==> src/rtl/bscan_user_dr_ctrl.sv <==
// User JTAG data register behind BSCAN user-chain ports, fully oversampled in the CLK domain.
// Captures CAP_DATA, shifts LSB-first, and hands the updated word off via valid/ready.
module bscan_user_dr_ctrl #(
  parameter int DR_WIDTH    = 32,
  parameter int SYNC_STAGES = 2,
  parameter int JTAG_CHAIN  = 1
) (
  input  logic                CLK,
  input  logic                RST,
  input  logic                BS_DRCK,
  input  logic                BS_SEL,
  input  logic                BS_CAPTURE,
  input  logic                BS_SHIFT,
  input  logic                BS_UPDATE,
  input  logic                BS_RESET,
  input  logic                BS_TDI,
  output logic                BS_TDO,
  input  logic [DR_WIDTH-1:0] CAP_DATA,
  output logic [DR_WIDTH-1:0] UPD_DATA,
  output logic                UPD_VALID,
  input  logic                UPD_READY,
  output logic                LEN_ERR,
  output logic                OVERFLOW,
  input  logic                ERR_CLR,
  output logic [1:0]          CHAIN_ID
);
  localparam int CW = $clog2(DR_WIDTH + 2);
  localparam logic [CW-1:0] CNT_FULL = CW'(DR_WIDTH);
  localparam logic [CW-1:0] CNT_MAX  = CW'(DR_WIDTH + 1);

  typedef enum logic [1:0] {IDLE, CAPT, SHFT} state_t;

  state_t                          state, state_n;
  logic [SYNC_STAGES-1:0][6:0]     sync_q;
  logic [6:0]                      bs_in, bs_s;
  logic                            drck_s, sel_s, cap_s, shf_s, upd_s, rst_s, tdi_s;
  logic                            drck_prev, upd_prev, e, u, cnt_full;
  logic [DR_WIDTH-1:0]             sr;
  logic [CW-1:0]                   cnt;

  assign CHAIN_ID = 2'(JTAG_CHAIN - 1);

  // All BSCAN strobes and TDI share one synchroniser so they stay cycle-aligned.
  assign bs_in = {BS_TDI, BS_RESET, BS_UPDATE, BS_SHIFT, BS_CAPTURE, BS_SEL, BS_DRCK};
  assign bs_s  = sync_q[SYNC_STAGES-1];
  assign {tdi_s, rst_s, upd_s, shf_s, cap_s, sel_s, drck_s} = bs_s;

  always_ff @(posedge CLK or posedge RST) begin
    if (RST) begin
      sync_q    <= '0;
      drck_prev <= 1'b0;
      upd_prev  <= 1'b0;
    end else begin
      sync_q    <= {sync_q[SYNC_STAGES-2:0], bs_in};
      drck_prev <= drck_s;
      upd_prev  <= upd_s;
    end
  end

  assign e        = drck_s & ~drck_prev & sel_s;
  assign u        = upd_s & ~upd_prev & sel_s;
  assign cnt_full = (cnt == CNT_FULL);

  always_ff @(posedge CLK or posedge RST) begin
    if (RST) state <= IDLE;
    else     state <= state_n;
  end

  always_comb begin
    state_n = state;
    if (rst_s)                                 state_n = IDLE;
    else if (state == IDLE && e && cap_s)      state_n = CAPT;
    else if (state != IDLE && e && shf_s && !cap_s) state_n = SHFT;
    else if (state == SHFT && u)               state_n = IDLE;
  end

  always_ff @(posedge CLK or posedge RST) begin
    if (RST) begin
      sr        <= '0;
      cnt       <= '0;
      BS_TDO    <= 1'b0;
      UPD_DATA  <= '0;
      UPD_VALID <= 1'b0;
      LEN_ERR   <= 1'b0;
      OVERFLOW  <= 1'b0;
    end else begin
      BS_TDO <= sr[0];
      if (rst_s) begin
        sr  <= '0;
        cnt <= '0;
      end else begin
        if (e && cap_s) begin
          sr  <= CAP_DATA;
          cnt <= '0;
        end else if (e && shf_s) begin
          sr <= {tdi_s, sr[DR_WIDTH-1:1]};
          if (cnt != CNT_MAX) cnt <= cnt + CW'(1);
        end
        if (u) cnt <= '0;
      end
      // A consumer pop in the same cycle as u frees the slot for the new word.
      if (u && cnt_full && (!UPD_VALID || UPD_READY)) begin
        UPD_DATA  <= sr;
        UPD_VALID <= 1'b1;
      end else if (UPD_VALID && UPD_READY) begin
        UPD_VALID <= 1'b0;
      end
      if (ERR_CLR) begin
        LEN_ERR  <= 1'b0;
        OVERFLOW <= 1'b0;
      end
      if (u && !cnt_full)                          LEN_ERR  <= 1'b1;
      if (u && cnt_full && UPD_VALID && !UPD_READY) OVERFLOW <= 1'b1;
    end
  end
endmodule

==> config.mk <==
export PLATFORM = asap7
export DESIGN_NAME = bscan_user_dr_ctrl
export DESIGN_NICKNAME = d
export VERILOG_FILES = /design/src/rtl/bscan_user_dr_ctrl.sv
export SDC_FILE = /design/constraint.sdc
export NUM_CORES = 1
export LEC_CHECK = 0
export ABC_AREA = 1
export BUFFER_PORTS_ARGS = -buffer_cell BUFx2_ASAP7_75t_R
export CORE_UTILIZATION = 59
export CORNER = TC
export CTS_BUF_LIST = BUFx4_ASAP7_75t_R
export CTS_CLUSTER_DIAMETER = 20
export CTS_CLUSTER_SIZE = 25
export DETAILED_ROUTE_END_ITERATION = 7
export PLACE_DENSITY_LB_ADDON = 0.1
export SLEW_MARGIN = 0
export SYNTH_ARGS = -nofsm -noshare
export SYNTH_HDL_FRONTEND = slang
export SYNTH_SLANG_ARGS = --single-unit
==> constraint.sdc <==
# times in ps, capacitances in fF
create_clock -name CLK -period 322 [get_ports CLK]
set_input_delay 32.2 -clock CLK [delete_from_list [all_inputs] [get_ports CLK]]
set_output_delay 32.2 -clock CLK [all_outputs]
set_load 2 [all_outputs]
==> run_results.csv, run 1 <==
group,metric,value,unit
global_route,grt_pass1_vias,4333,
timing,setup_viol,0,
synthesis,syn_area,66.3,µm²
setup_path,crit_required,367,ps
power,p_per_area,6530,nW/µm²
clocking,ctsHtreeMaxLevel,3,
setup_path,critPathArrivalTime,314,ps
setup_path,critPathLaunchType,"register",
finish,final_area,81.7,µm²
timing,period_share,0.837,
power,p_leak,52.2,nW
global_route,grt_usage,0.0962,
clocking,clk_latency,64,ps
finish,nets,681,
synthesis,ys_seq_elements,90,
hold_path,worstHoldPathType,"in -> async",
power,pwr-share-clk,0.311,
finish,num-fill-cells,530,
global_route,grt_pass1_wl,2030,µm
timing,finalCriticalPeriod,269,ps
timing,fin_setup_tns,0,ps
clocking,cts_made_buffers,9,
clocking,clk_pin_slew_worst_paths,27,ps
floorplanning,io_pins,81,
run,cap_violations,0,
detailed_routing,first_pass_iters,3,
floorplanning,start_util,0.613,
synthesis,async_flop_share,1.00,
detailed_routing,ant_nets,0,
timing,max_freq,3710,MHz
setup_path,reg2regPathDepth,7,
setup_path,rrSetupSlack,53,ps
clocking,cts_setup_buffers,0,
setup_path,end_kind,"register",
detailed_routing,drt-initial-drc-count,48,
synthesis,syn_area_per_cell,0.157,µm²
timing,slew_headroom,0.487,
placed_design,post_dp_cell_area,76.3,µm²
floorplanning,dieWidth,12.6,µm
clocking,clockBufferDepth,2,
synthesis,synthFlopType,"DFFASRHQNx1",
placed_design,dp_hpwl,814,µm
timing,fin_worst_skew,4.38,ps
setup_path,critPathKind,"reg -> reg",
setup_path,r2r-end,"UPD_DATA[22]",
floorplanning,die-area,159,µm²
floorplanning,num_rows,38,
detailed_routing,avgViaCountPerCell,6.27,
synthesis,ys_seq_area_frac,0.515,
placed_design,portBuffers,78,
detailed_routing,wl_m2,404,µm
finish,post-route-util,0.756,
detailed_routing,wl_per_cell,1.67,µm
placed_design,gp_congestion,0.521,
finish,final_layout_size_suffix_gt1_frac,0.274,
floorplanning,die_h,12.6,µm
global_route,overflow,0,
clocking,cts-root-buf,"BUFx4",
timing,worstMarginPinSlew,164,ps
detailed_routing,drcViolationCount,0,
power,peakVddDrop,3330,µV
setup_path,r2r-start,"cnt[0]",
clocking,cts_num_sinks,90,
power,p_switching,186,µW
synthesis,yosysWarnings,1,
finish,diodes,0,
timing,hold_viol_final,0,
detailed_routing,routed-wl-m3,630,µm
timing,drv_slew,0,
power,p_int,347,µW
synthesis,netlist.area_leader.share,0.515,
finish,area_growth,23.3,%
power,p_sw_frac,0.349,
timing,rsz0062_at_grt,"false",
floorplanning,core_area,108,µm²
detailed_routing,vias,4505,
synthesis,synth_cell_type_count,27,
synthesis,synth_area_leaders,"DFFASRHQNx1, OAI21x1, NAND2x1, OR3x1, INVx1",
setup_path,path_max_fanout,34,
clocking,cts_tree,"built",
global_route,grt_max_degree,43,
power,seq_power_share,0.489,
outcome,status,"finished clean",
power,comb_power_share,0.200,
detailed_routing,m4_length,116,µm
synthesis,synthCells,422,
synthesis,yosysTopAreaCell,"DFFASRHQNx1",
detailed_routing,wl,1200,µm
timing,whs,1.37,ps
[logic make-up (layout without fill, tap and decap cells)]
| family | count (synthesis) | in the layout | synth area share |
|---|---|---|---|
| AO/OA/AOI/OAI | 138 | 138 | 0.243 |
| buffers and inverters | 88 | 219 | 0.0864 |
| flip-flops | 90 | 90 | 0.515 |
| other | 2 | 92 | 0.00132 |
| AND/OR/NAND/NOR | 104 | 104 | 0.155 |
[how the worst max path moves through the flow]
stage | from | end | slack [ps]
6_report | cnt[0] | UPD_DATA[22] | 53
5_1_grt | cnt[4] | UPD_DATA[22] | 45
4_1_cts | cnt[0] | UPD_DATA[22] | 58
3_5_place_dp | cnt[0] | UPD_DATA[22] | 58
3_3_place_gp | cnt[0] | UPD_DATA[22] | 60
2_1_floorplan | RST | BS_TDO | 53
[critical path, stage by stage, from the launching register on]
cell         delay [ps]
DFFASRHQNx1          90
AND2x4               37
INVx3                 8
NOR2x2               13
NAND2x2              15
BUFx6f               40
OAI21x1              22
OAI21x1              11
[power by group through the flow]
| stage | clock network [mW] | registers [mW] | logic, mW |
|---|---|---|---|
| finish | 0.166 | 0.261 | 0.107 |
| global route | 0.176 | 0.262 | 0.113 |
| CTS | 0.168 | 0.261 | 0.107 |
| detailed placement | 0 | 0.268 | 0.0953 |
| global placement | 0 | 0.268 | 0.0941 |
| floorplan | 0 | 0.267 | 0.0720 |
[metal layers]
| metal | vias to the layer above | GRT usage | share of wire |
|---|---|---|---|
| M2 | 2470 | 0.210 | 0.34 |
| M3 | 277 | 0.201 | 0.52 |
| M5 | 0 | 0.0331 | 0.041 |
| M4 | 54 | 0.0269 | 0.097 |
| M1 | 1704 | - | - |
| M6 | 0 | 0 | 0 |
| M7 | - | 0 | 0 |
[timing repair]
action | 4_1_cts | 5_1_grt
gates resized for setup | 0 | 0
hold buffers | 56 | 0
endpoints found under the hold margin | 81 | 0
[cell usage in the layout, fill, tap and decap left out, types with 3 or more instances in the layout]
cell | netlist | layout
INVx1 | 55 | 54
BUFx3 | 8 | 6
OR3x1 | 32 | 32
NAND2x1 | 43 | 43
NOR2x1 | 7 | 7
INVx2 | 2 | 7
BUFx2 | 17 | 134
BUFx6f | 1 | 5
BUFx4 | 0 | 9
TIEHIx1 | 1 | 90
DFFASRHQNx1 | 90 | 90
NAND3x1 | 6 | 6
INVx3 | 1 | 4
NOR2x2 | 3 | 3
OAI21x1 | 132 | 132
AND2x2 | 3 | 3
[synth_stat cells (2+ instances only)]
cell,count
AND2x2,3
AND3x1,2
AO21x1,2
AOI21x1,2
BUFx12f,4
BUFx2,17
BUFx3,8
DFFASRHQNx1,90
INVx1,55
INVx2,2
NAND2x1,43
NAND2x2,2
NAND3x1,6
NOR2x1,7
NOR2x2,3
NOR3x1,2
OAI21x1,132
OAI22x1,2
OR3x1,32
[sequential cells by signal (all words and copies together), names as in the netlist]
signal     flops
UPD_VALID      1
UPD_DATA      32
bs_s           7
OVERFLOW       1
BS_TDO         1
cnt            6
sr            32
sync_q         7
upd_prev       1
LEN_ERR        1
drck_prev      1
[area by class of cell]
type	count	area, µm²	area share
Inverter	58	2.62	0.0321
Timing Repair Buffer	145	11.0	0.135
Clock inverter	7	0.437	0.00535
Sequential cell	90	34.1	0.418
Tie cell	92	4.02	0.0493
Clock buffer	9	0.919	0.0112
Tap cell	76	2.22	0.0271
Multi-Input combinational cell	242	26.3	0.322
[stage by stage]
step	total power [mW]	setup WS (ps)	cells
5_1_grt	0.551	44.6	719
3_5_place_dp	0.363	58.0	647
2_1_floorplan	0.339	52.7	512
6_report	0.534	52.6	719
3_3_place_gp	0.362	60.1	647
4_1_cts	0.536	58.3	719
Note: power is estimated with default switching activity, not from simulation.
==> run 2, diff against run 1 <==
==> constraint.sdc (replaced) <==
# times in ps, capacitances in fF
create_clock -name CLK -period 280 [get_ports CLK]
set_input_delay 28 -clock CLK [delete_from_list [all_inputs] [get_ports CLK]]
set_output_delay 28 -clock CLK [all_outputs]
set_load 2 [all_outputs]
==> run 2 against run 1 <==
Cell area grew 3.4%. Largest cell class unchanged. Flip-flop and latch count is the same. Clock skew grew 0.095 ps. Critical path type unchanged.
==> run_results.csv, run 2 (synthesized netlist as in run 1, its figures left out) <==
group,metric,value,unit
outcome,status,"finished clean",
power,p_int,427,µW
power,p_sw_frac,0.330,
power,comb_power_share,0.206,
floorplanning,die-area,159,µm²
floorplanning,start_util,0.613,
detailed_routing,m4_length,131,µm
global_route,grt_pass1_vias,4647,
clocking,clk_latency,64,ps
placed_design,portBuffers,78,
setup_path,crit_family,"simple AND/OR/NAND/NOR gates",
timing,finalCriticalPeriod,258,ps
detailed_routing,routed-wl-m3,659,µm
detailed_routing,ant_nets,0,
timing,setup_viol,0,
setup_path,max_stage_delay,76,ps
timing,drv_slew,0,
setup_path,cp_cell_sequence,"NAND2x1 > NOR3x1 > BUFx3 > NAND3x1 > AND3x1",
placed_design,gp_congestion,0.531,
finish,layout_commonest_cell,"BUFx2",
floorplanning,io_pins,81,
setup_path,crit_required,326,ps
global_route,grt_usage,0.100,
detailed_routing,wl,1250,µm
setup_path,critPathArrivalTime,304,ps
detailed_routing,drt-initial-drc-count,125,
clocking,cts-root-buf,"BUFx4",
detailed_routing,vias,4704,
power,peakVddDrop,4490,µV
clocking,cts_resized,0,
timing,worstMarginPinSlew,97.2,ps
power,seq_power_share,0.470,
timing,max_freq,3880,MHz
setup_path,critPathBufInv,1,
detailed_routing,first_pass_iters,4,
placed_design,dp_hpwl,817,µm
setup_path,path_max_fanout,24,
floorplanning,num_rows,38,
global_route,grt_max_degree,46,
detailed_routing,avgViaCountPerCell,6.25,
setup_path,cpMaxStageDelayCell,"DFFASRHQNx1",
hold_path,worstHoldPathType,"in -> reg",
setup_path,end_kind,"register",
finish,nets,715,
power,p_leak,55.4,nW
clocking,clk_pin_slew_worst_paths,24,ps
clocking,clockBufferDepth,2,
clocking,cts_setup_buffers,0,
finish,final_layout_size_suffix_gt1_frac,0.310,
timing,hold_viol_final,0,
finish,diodes,0,
timing,fin_setup_tns,0,ps
clocking,cts_tree,"built",
finish,area_growth,27.5,%
timing,fin_worst_skew,4.47,ps
timing,rsz0062_at_grt,"false",
clocking,cts_num_sinks,90,
clocking,ctsHtreeMaxLevel,3,
timing,slew_headroom,0.696,
setup_path,critPathKind,"reg -> reg",
floorplanning,core_area,108,µm²
power,pwr-share-clk,0.324,
finish,largestRegisters,"UPD_DATA x32, sr x32",
floorplanning,die_h,12.6,µm
clocking,hold_buffers,75,
detailed_routing,wl_m2,397,µm
global_route,overflow,0,
power,p_switching,211,µW
power,p_per_area,7550,nW/µm²
setup_path,critPathLaunchType,"register",
global_route,grt_pass1_wl,2120,µm
floorplanning,dieWidth,12.6,µm
detailed_routing,drcViolationCount,0,
placed_design,post_dp_cell_area,76.7,µm²
finish,final_area,84.5,µm²
clocking,cts_made_buffers,9,
detailed_routing,wl_per_cell,1.65,µm
timing,period_share,0.921,
run,cap_violations,0,
finish,final_cell_mix,"BUFx2, OAI21x1, DFFASRHQNx1, TIEHIx1, INVx1",
run 2: worst paths after layout:
kind | end | depth (start not counted) | startpoint | slack (ps)
min in group asynchronous | cnt[4] | 4 | RST | 9
hold reg to reg | bs_s[5] | 1 | sync_q[5] | 44
hold / removal | sr[29] | 4 | CAP_DATA[29] | 3
max in group asynchronous | sr[10] | 5 | RST | 177
setup / recovery | cnt[3] | 5 | drck_prev | 22
setup reg to reg | cnt[3] | 5 | drck_prev | 22
run 2: routing by layer:
layer  vias to the layer above  part of all wire  track usage
M4                          63              0.11       0.0249
M1                        1772                 -            -
M2                        2543              0.32        0.217
M6                           0                 0            0
M7                           -                 0            0
M3                         326              0.53        0.210
M5                           0             0.046       0.0405
run 2: stage by stage:
stage	hold WS [ps]	util	power [mW]	setup slack, ps	std cells
final	2.74	0.782	0.638	22.1	753
after global placement	33.4	0.710	0.417	29.3	651
after detailed placement	33.5	0.710	0.418	25.2	651
after global routing	0.0893	0.782	0.661	11.8	753
after CTS	0.0238	0.774	0.636	22.9	742
after floorplan	17.6	-	0.389	14.9	512
run 2: layout make-up:
| cell class | count | area, µm² |
|---|---|---|
| Timing Repair Buffer | 179 | 13.6 |
| Tie cell | 92 | 4.02 |
| Inverter | 58 | 2.62 |
| Tap cell | 76 | 2.22 |
| Clock inverter | 3 | 0.204 |
| Fill cell | 508 | 23.6 |
| Sequential cell | 90 | 34.1 |
| Multi-Input combinational cell | 242 | 26.3 |
| Clock buffer | 13 | 1.33 |
run 2: power groups by stage:
| stage | sequential (mW) | clock, mW | combinational, mW |
|---|---|---|---|
| after floorplan | 0.307 | 0 | 0.0829 |
| after global placement | 0.307 | 0 | 0.109 |
| after detailed placement | 0.308 | 0 | 0.111 |
| after CTS | 0.299 | 0.209 | 0.128 |
| after global routing | 0.300 | 0.221 | 0.139 |
| final | 0.299 | 0.207 | 0.131 |
run 2: worst register-to-register path: stages (launching register included):
cell,delay [ps]
DFFASRHQNx1,76
NAND2x1,27
NOR3x1,22
BUFx3,44
NAND3x1,42
AND3x1,31
==> run 3, diff against run 2 <==
--- a/config.mk
+++ b/config.mk
@@ -14,6 +14,7 @@
 export CTS_CLUSTER_SIZE = 25
 export DETAILED_ROUTE_END_ITERATION = 7
 export PLACE_DENSITY_LB_ADDON = 0.1
+export RECOVER_POWER = 25
 export SLEW_MARGIN = 0
 export SYNTH_ARGS = -nofsm -noshare
 export SYNTH_HDL_FRONTEND = slang
==> run 3 against run 2 <==
Critical path depth is the same. Global-route usage is the same. Flip-flop and latch count unchanged. Maximum frequency about the same. Sequential power barely moved. Count of clock-buffer cells in the layout unchanged. First-iteration DRC count stayed put. Clock skew barely moved.
==> run_results.csv, run 3 (synthesized netlist as in run 1, its figures left out) <==
group,metric,value,unit
timing,max_freq,3880,MHz
finish,layout_commonest_cell,"BUFx2",
detailed_routing,first_pass_iters,4,
floorplanning,die_h,12.6,µm
finish,multi_input_area,26.3,µm²
detailed_routing,vias,4702,
detailed_routing,wl,1250,µm
power,seq_power_share,0.470,
power,p_int,427,µW
clocking,cts_resized,0,
floorplanning,num_rows,38,
global_route,grt_max_degree,46,
power,p_leak,55.1,nW
clocking,clk_pin_slew_worst_paths,24,ps
placed_design,post_dp_cell_area,76.7,µm²
setup_path,cpMaxStageDelayCell,"DFFASRHQNx1",
global_route,grt_pass1_vias,4647,
detailed_routing,m4_length,132,µm
finish,final-seq-area,34.1,µm²
timing,finalCriticalPeriod,258,ps
timing,period_share,0.922,
finish,final_cell_mix,"BUFx2, OAI21x1, DFFASRHQNx1, TIEHIx1, INVx1",
power,comb_power_share,0.205,
detailed_routing,drt-initial-drc-count,125,
setup_path,critPathKind,"reg -> reg",
finish,area_growth,27.3,%
detailed_routing,avgViaCountPerCell,6.24,
floorplanning,dieWidth,12.6,µm
detailed_routing,ant_nets,0,
clocking,cts_made_buffers,9,
detailed_routing,routed-wl-m3,658,µm
power,p_switching,210,µW
floorplanning,start_util,0.613,
setup_path,end_kind,"register",
placed_design,dp_hpwl,817,µm
timing,drv_slew,0,
floorplanning,die-area,159,µm²
placed_design,portBuffers,78,
power,peakVddDrop,4490,µV
floorplanning,io_pins,81,
finish,final_area,84.4,µm²
placed_design,post-place-cells,651,
timing,setup_viol,0,
finish,final_layout_size_suffix_gt1_frac,0.309,
timing,whs,2.87,ps
setup_path,path_max_fanout,24,
outcome,status,"finished clean",
clocking,clk_latency,64,ps
clocking,clockBufferDepth,2,
timing,fin_setup_tns,0,ps
timing,rsz0062_at_grt,"false",
timing,hold_viol_final,0,
setup_path,max_stage_delay,76,ps
setup_path,cp_cell_sequence,"NAND2x1 > NOR3x1 > BUFx3 > NAND3x1 > AND3x1",
finish,post-route-util,0.781,
finish,diodes,0,
global_route,overflow,0,
detailed_routing,drcViolationCount,0,
power,pwr-share-clk,0.324,
power,p_sw_frac,0.330,
floorplanning,core_area,108,µm²
finish,layoutNonFillerInstCount,753,
timing,worstMarginPinSlew,248,ps
finish,num-fill-cells,512,
setup_path,crit_required,326,ps
placed_design,gp_congestion,0.531,
setup_path,critPathArrivalTime,304,ps
detailed_routing,wl_m2,397,µm
clocking,cts_num_sinks,90,
finish,nets,715,
setup_path,critPathLaunchType,"register",
detailed_routing,wl_per_cell,1.65,µm
clocking,cts-root-buf,"BUFx4",
timing,slew_headroom,0.225,
global_route,grt_usage,0.100,
finish,largestRegisters,"UPD_DATA x32, sr x32",
placed_design,post-place-ws,25.2,ps
power,finalPower,637,µW
clocking,ctsHtreeMaxLevel,3,
clocking,cts_tree,"built",
timing,worst_slack,22.0,ps
global_route,grt_pass1_wl,2120,µm
power,p_per_area,7550,nW/µm²
hold_path,worstHoldPathType,"in -> reg",
run,cap_violations,0,
timing,fin_worst_skew,4.48,ps
[run 3: layout make-up]
cell class	count	area share
sequential	90	0.404
multi-input combinational	242	0.312
timing repair buffer	179	0.160
tie	92	0.0477
inverter	58	0.0308
tap	76	0.0263
clock buffer	13	0.0157
clock inverter	3	0.00242
[run 3: critical path, delay by kind of cell, from the launching register on]
family,cells,cell delay (ps)
and+or+nand+nor,4,117
buffers and inverters,1,43
DFF,1,76
[run 3: power groups by stage]
stage	logic [mW]	clock network (mW)	registers [mW]
after CTS	0.128	0.209	0.299
after floorplan	0.0829	0	0.307
final	0.131	0.206	0.300
after detailed placement	0.111	0	0.308
after global routing	0.139	0.221	0.301
after global placement	0.109	0	0.307
[run 3: per-layer routing]
metal / global-route usage / share of wire
M2: 0.217 / 0.32
M3: 0.210 / 0.53
M4: 0.0249 / 0.11
M5: 0.0405 / 0.046
M6: 0 / 0
M7: 0 / 0
[run 3: worst paths after layout]
path	depth (start not counted)	startpoint	slack, ps	to
hold reg to reg	1	sync_q[5]	44	bs_s[5]
setup reg to reg	5	drck_prev	22	cnt[3]
max in group asynchronous	5	RST	53	sr[16]
hold / removal	4	CAP_DATA[28]	3	sr[28]
setup / recovery	5	drck_prev	22	cnt[3]
min in group asynchronous	4	RST	51	cnt[4]
[run 3: what timing repair did]
item,in CTS,in global routing
setup buffers,0,0
hold buffers,75,11
hold endpoints to repair,69,11
